[src/rtl/alu_issue_pkg.sv]
// Shared types and constants for the ALU issue controller and its register file.
// Status register bits are stored as {N,Z,C}.
package alu_issue_pkg;

    typedef enum logic [1:0] {
        IDLE = 2'd0,
        WAIT = 2'd1,
        WB   = 2'd2
    } state_t;

    localparam int REG_AW = 5;

    localparam int SREG_C = 0;
    localparam int SREG_Z = 1;
    localparam int SREG_N = 2;

    // Wide enough to count up to the largest supported ALU latency (7)
    localparam int CNT_W = 3;

endpackage

[src/rtl/alu_issue_regfile.sv]
// 32x8 register file: two operand read ports, one debug read port, and
// write-back ports that take priority over the external preload port.
module alu_issue_regfile
    import alu_issue_pkg::*;
#(
    parameter int NREGS = 32
) (
    input  logic              clk,
    input  logic              rst,
    input  logic [REG_AW-1:0] rd_addr_a,
    output logic [7:0]        rd_data_a,
    input  logic [REG_AW-1:0] rd_addr_b,
    output logic [7:0]        rd_data_b,
    input  logic [REG_AW-1:0] dbg_addr,
    output logic [7:0]        dbg_data,
    input  logic              wb_lo_we,
    input  logic [REG_AW-1:0] wb_lo_addr,
    input  logic [7:0]        wb_lo_data,
    input  logic              wb_hi_we,
    input  logic [REG_AW-1:0] wb_hi_addr,
    input  logic [7:0]        wb_hi_data,
    input  logic              ext_we,
    input  logic [REG_AW-1:0] ext_addr,
    input  logic [7:0]        ext_data
);

    logic [7:0] mem_q [NREGS];
    logic [7:0] mem_d [NREGS];

    assign rd_data_a = mem_q[rd_addr_a];
    assign rd_data_b = mem_q[rd_addr_b];
    assign dbg_data  = mem_q[dbg_addr];

    // Later assignments win, so write-back overrides a colliding ext write
    always_comb begin
        mem_d = mem_q;
        if (ext_we) begin
            mem_d[ext_addr] = ext_data;
        end
        if (wb_lo_we) begin
            mem_d[wb_lo_addr] = wb_lo_data;
        end
        if (wb_hi_we) begin
            mem_d[wb_hi_addr] = wb_hi_data;
        end
    end

    always_ff @(posedge clk or posedge rst) begin
        if (rst) begin
            mem_q <= '{default: '0};
        end else begin
            mem_q <= mem_d;
        end
    end

endmodule

[src/rtl/alu_issue_ctrl.sv]
// Issues one instruction at a time to an external ALU, waits its latency,
// then writes the result back to the register file and status flags.
module alu_issue_ctrl
    import alu_issue_pkg::*;
#(
    parameter int ALU_LAT = 1,
    parameter int NREGS   = 32
) (
    input  logic              clk,
    input  logic              rst,
    input  logic              instr_valid,
    output logic              instr_ready,
    input  logic [7:0]        instr_op,
    input  logic [REG_AW-1:0] instr_rd,
    input  logic [REG_AW-1:0] instr_rr,
    input  logic              instr_wide,
    input  logic              instr_flags_en,
    output logic [7:0]        alu_data_rd,
    output logic [7:0]        alu_data_rr,
    output logic              alu_ci,
    output logic [7:0]        alu_opcode,
    input  logic [15:0]       alu_data_o,
    input  logic              alu_co,
    input  logic              alu_zo,
    input  logic              alu_no,
    output logic              done,
    input  logic              ext_we,
    input  logic [REG_AW-1:0] ext_waddr,
    input  logic [7:0]        ext_wdata,
    input  logic [REG_AW-1:0] dbg_addr,
    output logic [7:0]        dbg_data,
    output logic [2:0]        dbg_sreg
);

    state_t            state_q, state_d;
    logic [CNT_W-1:0]  cnt_q, cnt_d;
    logic [7:0]        alu_data_rd_q, alu_data_rd_d;
    logic [7:0]        alu_data_rr_q, alu_data_rr_d;
    logic              alu_ci_q, alu_ci_d;
    logic [7:0]        alu_opcode_q, alu_opcode_d;
    logic [REG_AW-1:0] rd_q, rd_d;
    logic              wide_q, wide_d;
    logic              flags_en_q, flags_en_d;
    logic [2:0]        sreg_q, sreg_d;

    logic              accept;
    logic              wb_active;
    logic [7:0]        op_rd_data;
    logic [7:0]        op_rr_data;
    logic [REG_AW-1:0] wb_hi_addr;

    assign wb_hi_addr = rd_q + REG_AW'(1);

    alu_issue_regfile #(
        .NREGS (NREGS)
    ) u_regfile (
        .clk        (clk),
        .rst        (rst),
        .rd_addr_a  (instr_rd),
        .rd_data_a  (op_rd_data),
        .rd_addr_b  (instr_rr),
        .rd_data_b  (op_rr_data),
        .dbg_addr   (dbg_addr),
        .dbg_data   (dbg_data),
        .wb_lo_we   (wb_active),
        .wb_lo_addr (rd_q),
        .wb_lo_data (alu_data_o[7:0]),
        .wb_hi_we   (wb_active & wide_q),
        .wb_hi_addr (wb_hi_addr),
        .wb_hi_data (alu_data_o[15:8]),
        .ext_we     (ext_we),
        .ext_addr   (ext_waddr),
        .ext_data   (ext_wdata)
    );

    always_ff @(posedge clk or posedge rst) begin
        if (rst) begin
            state_q       <= IDLE;
            cnt_q         <= '0;
            alu_data_rd_q <= '0;
            alu_data_rr_q <= '0;
            alu_ci_q      <= 1'b0;
            alu_opcode_q  <= '0;
            rd_q          <= '0;
            wide_q        <= 1'b0;
            flags_en_q    <= 1'b0;
            sreg_q        <= '0;
        end else begin
            state_q       <= state_d;
            cnt_q         <= cnt_d;
            alu_data_rd_q <= alu_data_rd_d;
            alu_data_rr_q <= alu_data_rr_d;
            alu_ci_q      <= alu_ci_d;
            alu_opcode_q  <= alu_opcode_d;
            rd_q          <= rd_d;
            wide_q        <= wide_d;
            flags_en_q    <= flags_en_d;
            sreg_q        <= sreg_d;
        end
    end

    // WAIT lasts exactly ALU_LAT cycles before moving to write-back
    always_comb begin
        state_d = state_q;
        cnt_d   = cnt_q;
        case (state_q)
            IDLE: begin
                if (accept) begin
                    state_d = WAIT;
                    cnt_d   = '0;
                end
            end
            WAIT: begin
                if (cnt_q == CNT_W'(ALU_LAT - 1)) begin
                    state_d = WB;
                end else begin
                    cnt_d = cnt_q + CNT_W'(1);
                end
            end
            WB: begin
                state_d = IDLE;
            end
            default: begin
                state_d = IDLE;
            end
        endcase
    end

    always_comb begin
        alu_data_rd_d = alu_data_rd_q;
        alu_data_rr_d = alu_data_rr_q;
        alu_ci_d      = alu_ci_q;
        alu_opcode_d  = alu_opcode_q;
        rd_d          = rd_q;
        wide_d        = wide_q;
        flags_en_d    = flags_en_q;
        sreg_d        = sreg_q;
        if (accept) begin
            alu_data_rd_d = op_rd_data;
            alu_data_rr_d = op_rr_data;
            alu_ci_d      = sreg_q[SREG_C];
            alu_opcode_d  = instr_op;
            rd_d          = instr_rd;
            wide_d        = instr_wide;
            flags_en_d    = instr_flags_en;
        end
        if (wb_active && flags_en_q) begin
            sreg_d[SREG_C] = alu_co;
            sreg_d[SREG_Z] = alu_zo;
            sreg_d[SREG_N] = alu_no;
        end
    end

    always_comb begin
        instr_ready = (state_q == IDLE) && !rst;
        accept      = instr_valid && instr_ready;
        wb_active   = (state_q == WB);
        done        = wb_active;
    end

    assign alu_data_rd = alu_data_rd_q;
    assign alu_data_rr = alu_data_rr_q;
    assign alu_ci      = alu_ci_q;
    assign alu_opcode  = alu_opcode_q;
    assign dbg_sreg    = sreg_q;

endmodule

[config.mk]
export PLATFORM = asap7
export DESIGN_NAME = alu_issue_ctrl
export DESIGN_NICKNAME = d
export VERILOG_FILES = /design/src/rtl/alu_issue_pkg.sv /design/src/rtl/alu_issue_regfile.sv /design/src/rtl/alu_issue_ctrl.sv
export SDC_FILE = /design/constraint.sdc
export NUM_CORES = 1
export LEC_CHECK = 0
export ABC_AREA = 1
export BUFFER_PORTS_ARGS = -buffer_cell BUFx2_ASAP7_75t_R
export CAP_MARGIN = 20
export CORE_ASPECT_RATIO = 1.1
export CORE_MARGIN = 1.2
export CORE_UTILIZATION = 50
export CORNER = BC
export CTS_CLUSTER_DIAMETER = 8
export DETAILED_ROUTE_END_ITERATION = 10
export GPL_TIMING_DRIVEN = 1
export PLACE_DENSITY = 0.68
export SETUP_SLACK_MARGIN = 40.0
export SLEW_MARGIN = 0
export SYNTH_ARGS = -nofsm -noshare
export SYNTH_HDL_FRONTEND = slang
export SYNTH_SLANG_ARGS = --single-unit
[constraint.sdc]
# times in ps, capacitances in fF
create_clock -name clk -period 1045 [get_ports clk]
set_clock_uncertainty 5 [all_clocks]
set_input_delay 104.5 -clock clk [delete_from_list [all_inputs] [get_ports clk]]
set_output_delay 104.5 -clock clk [all_outputs]
set_load 1 [all_outputs]
======== Yosys cells after proc, flatten, opt, wreduce, memory -nomap -nowiden ========
Index checks and enable logic that the tools add are counted.
word-level totals
  bits in registers ....................... 296
  input port bits ......................... 61
  word-level logic and storage cells ...... 104
cells by class
  equality and inequality tests ........... 5
  add/sub/neg operators ................... 2
  reductions and logical operators ........ 12
  $lt $le $gt $ge ......................... 9
  bitwise gates (word level) .............. 7
  muxes and demuxes ....................... 27
operators by type and width
  cell                 count
  $bwmux 256           3
  $mux 256             3
  $bmux 8 s5           3
  $demux 8 s5          3
  $mux 8               9
  $ge 6x6->1 const B   6
  $not 5->6            6
  $lt 6x1->1 const B   3
  $logic_and 1x1->1    6
  $mux 3               2
  $ne 2x2->1 const B   3
  $pmux 3 s2           1
  $add 5x1->5 const B  1
  $mux 2               2
  $pmux 2 s2           1
  $add 3x1->3 const B  1
  $logic_not 3->1      1
  $reduce_and 3->1     1
  $eq 2x1->1 const B   1
  $eq 2x2->1 const B   1
  $logic_not 2->1      1
  $reduce_and 2->1     1
  $reduce_bool 2->1    1
  $and 1x1->1          1
  $logic_not 1->1      1

======== Longest topological paths before layout ========
  word-level depth ........................ 11
  mapped depth ............................ 11
  mapped depth without buffers ............ 10

======== By module ========
A second synthesis with hierarchy kept.
second synthesis, totals
  cell total of the unflattened synthesis .. 4576
  area, all modules ....................... 515.184 sq um
by module, submodules not included
  module             cells an instance  seq. area each (sq um)  area each (sq um)  instances
  alu_issue_regfile  4356               97.044                  484.508            1
  alu_issue_ctrl     220                15.163                  30.676             1

======== Worst setup path before layout ========
Ideal clock, no wire load.
  path kind ............................... input to output
  from .................................... in rst
  to ...................................... out instr_ready
  cell stages on the path ................. 3
  buffers on the path ..................... 1
  data arrival time ....................... 879.5 ps
  setup slack ............................. 56.0 ps
  required time ........................... 935.5 ps
  path through ............................ INVx1 > AND3x1 > BUFx2
between the ends
  longest elaborated chain between the ends .. 2
RTL lines
  what                       RTL line               source
  from (decl)                alu_issue_ctrl.sv:10   input logic rst,
  $logic_not 1->1 (no line)  -
  $logic_and 1x1->1          alu_issue_ctrl.sv:155  instr_ready = (state_q == IDLE) && !rst;
  to (decl)                  alu_issue_ctrl.sv:12   output logic instr_ready,
Every way passes these cells.

======== Worst setup path after layout ========
  from .................................... in dbg_addr[0]
  to ...................................... out dbg_data[4]
between the ends
  longest elaborated chain between the ends .. 4
RTL lines
  what                                       RTL line                 source
  from (decl)                                alu_issue_ctrl.sv:30     input logic [REG_AW-1:0] dbg_addr,
  $not 5->6 (not written as such)            alu_issue_regfile.sv:32  assign dbg_data = mem_q[dbg_addr];
  $bmux 8 s5                                 alu_issue_regfile.sv:32
  $mux 8 (not written as such) (2 in a row)  alu_issue_regfile.sv:32
  to (decl)                                  alu_issue_ctrl.sv:31     output logic [7:0] dbg_data,
Every way passes these cells. The select of a mux whose other input is x is not followed.

==> results_dict.tcl <==
set metrics [dict create \
    critPathArrivalTime_ps 441 \
    die_h_um 34.8 \
    wl_per_cell_um 3.44 \
    p_leak_nw 278 \
    io_buffers 98 \
    vdd.ir_drop.worst_mv 1.87 \
    required_ps 936 \
    core_um2 944 \
    synth_cell_types 34 \
    cts.path.max_buffers 3 \
    final_cell_mix "865 x NAND2x1, 666 x AOI21x1, 604 x NOR2x1, 335 x AO21x1, 317 x OAI21x1" \
    r2r_start "state_q[1]" \
    drtAntennaViolNets 0 \
    clk_pin_slew_ps 11 \
    die_x_um 31.9 \
    place.gp.congestion 0.665 \
    swShare_pct 43.8 \
    die_area_um2 1110 \
    final_util_pct 53.2 \
    cts_buffers 35 \
    cts.hold.buffers_added 0 \
    final_nets 4423 \
    maxCapViolCount 0 \
    critical_path.top_delay_family "buffers and inverters" \
    cp.buffers_inverters 4 \
    max_clock_freq_mhz 1820 \
    ys_warn_count 1 \
    cts_resized 0 \
    fin_ws_ps 494 \
    power_frac_clock_pct 23.8 \
    rsz0062_at_grt "no" \
    place_ws_ps 506 \
    grt_overflow 0 \
    path_max_fanout 68 \
    cp-start-kind "primary input" \
    drive_gt1_share_pct 11.4 \
    syn2layout_area_growth_pct 5.14 \
    min_path_cells 1 \
    r2r-end "u_regfile.mem_q[18]" \
    ys_ff_latch 296 \
    placedCellCount 4622 \
    post-cts-setup-buffers 0 \
    worstSetupPathType "in -> out" \
    cts.sinks 296 \
    powerDensity_nw_per_um2 4740 \
    cts_tree "done" \
    dr_total_vias 39878 \
    r2r_slack_ps 599 \
    fin_crit_ps 551 \
    drt_first_iter_violations 792 \
    slew_headroom_pct -21.2 \
    grt_pass1_vias 33159 \
    hold_path.class "reg -> reg" \
    drt-pass1-iter-count 4 \
    end_kind "primary output" \
    slew_viol_final 89 \
    hold_end "cnt_q[1]" \
    diodes 0 \
    violations "slew limit" \
    finalNonFillerCells 4687 \
    hold_viol 0 \
    synthesis.area_um2 477 \
    dp_hpwl_um 11000 \
    wirelength_um 16100 \
    setup-tns-final_ps 0 \
    cts_root_buffer "BUFx8" \
    max_stage_delay_ps 69 \
    viasPerCell 8.51 \
    grt_first_pass_wirelength_um 22500 \
    period_share_pct 52.7 \
    comb_power_share_pct 38.1 \
    avgSynthCellArea_um2 0.113 \
    holdCritStartpoint "cnt_q[1]" \
    status "complete, but fails checks" \
    drc 0 \
    final_common_cell "NAND2x1" \
    io_pins 99 \
    setup_viol 0 \
    ys_seq_area_share_pct 23.5 \
    grt_usage_pct 17.1 \
    path_cells "BUFx3 -> INVx3 -> BUFx3 -> AO21x1 -> AOI21x1 -> OAI21x1 -> AOI21x1 -> OAI21x1 -> NAND2x1 -> BUFx2" \
    seq_power_share_pct 38.1 \
    rows 119 \
    switchingPower_mw 1.04 \
    worst_r2r_path_depth 8 \
    clock_latency_ps 74 \
    htreeDepth 2 \
    p_int_mw 1.34 \
    crit_slowest_cell "BUFx3" \
    initial_core_util_pct 50.6 \
    grt_max_degree 90 \
    worstMarginPinSlew_ps 388 \
    syn_inst 4214 \
    power.total_mw 2.38 \
]
==> registers in the layout, indices dropped and copies added (netlist names) <==
register / flops
cnt_q: 3
dbg_sreg: 3
alu_data_rd: 8
rd_q: 5
u_regfile.mem_q: 256
alu_ci: 1
wide_q: 1
alu_opcode: 8
flags_en_q: 1
alu_data_rr: 8
state_q: 2
==> metrics by stage <==
step,cell area [um^2],hold slack (ps)
2_1_floorplan,490,33.2
3_3_place_gp,485,34.7
3_5_place_dp,486,34.7
4_1_cts,501,32.1
5_1_grt,502,32.6
6_report,502,35.1
==> worst register-to-register path: cells and delay by family (launching register included) <==
family / cells / stage delay, ps
AOI/OAI and AO/OA: 1 / 19
buffers and inverters: 1 / 39
DFF: 1 / 54
and+or+nand+nor: 6 / 320
==> Yosys cell counts <==
library cell  number  area, um^2
XOR2x2             2       0.321
NOR2x2             5       0.729
OR4x1             10        1.02
NAND2x2           22        3.21
NAND2x1          865        75.7
BUFx4f             4       0.467
NOR3x1             8        1.28
AOI211x1          21        3.67
TIEHIx1            1      0.0437
OR3x1             88        7.70
INVx1            272        11.9
INVx2             13       0.758
INVx4              1      0.0875
BUFx5              2       0.233
INVx8              1       0.146
NAND3x1           11        1.76
BUFx6f             4       0.583
NOR2x1           604        52.8
OA21x2           125        12.8
BUFx4              7       0.714
BUFx3             19        1.66
AND4x1             2       0.204
AND2x4             1       0.146
OAI21x1          317        37.0
AOI21x1          666        77.7
BUFx2            282        20.6
AOI221x1           5        1.02
OR2x2              7       0.612
INVx3              2       0.146
AND3x1            66        5.77
AND2x2           118        10.3
OAI22x1           32        4.67
DFFASRHQNx1      296         112
AO21x1           335        29.3
==> kinds of logic after synthesis <==
logic type	synth area share [%]
compound gates	34.8
xor+xnor	0.0672
buf+inv	7.81
flops	23.5
other cells	0.00917
simple gates	33.8
==> how the worst max path moves through the flow <==
| stage | slack [ps] | from | depth (start not counted) | end |
|---|---|---|---|---|
| after floorplan | 56 | rst | 3 | instr_ready |
| after global placement | 449 | dbg_addr[0] | 10 | dbg_data[4] |
| after detailed placement | 506 | dbg_addr[2] | 8 | dbg_data[4] |
| after CTS | 506 | dbg_addr[2] | 8 | dbg_data[4] |
| after global routing | 496 | dbg_addr[0] | 10 | dbg_data[4] |
| final | 494 | dbg_addr[0] | 10 | dbg_data[4] |
==> final cells by class <==
type | count | area, um^2
inverters | 289 | 13.2
clock inverters | 24 | 4.56
flip-flops and latches | 296 | 112
well taps | 298 | 8.69
fillers | 5493 | 442
multi-input cells | 3310 | 328
tie cells | 296 | 12.9
clock buffers | 40 | 11.1
repair buffers | 134 | 11.3
==> routing by layer <==
metal / vias up / wire (um) / GRT usage, %
M7: - / 23 / 0.203
M1: 13820 / - / -
M3: 3516 / 7900 / 34.8
M2: 22080 / 4920 / 38.1
M4: 430 / 2650 / 5.98
M6: 8 / 26 / 0.112
M5: 24 / 626 / 4.18
==> power by group through the flow <==
stage	clock, mW	combinational, mW	sequential, mW
after floorplan	0	0.775	0.834
after detailed placement	0	0.884	0.906
final	0.567	0.906	0.908
after global routing	0.581	0.936	0.910
after CTS	0.565	0.888	0.898
after global placement	0	0.876	0.906
(Power assumes the default switching activity.)
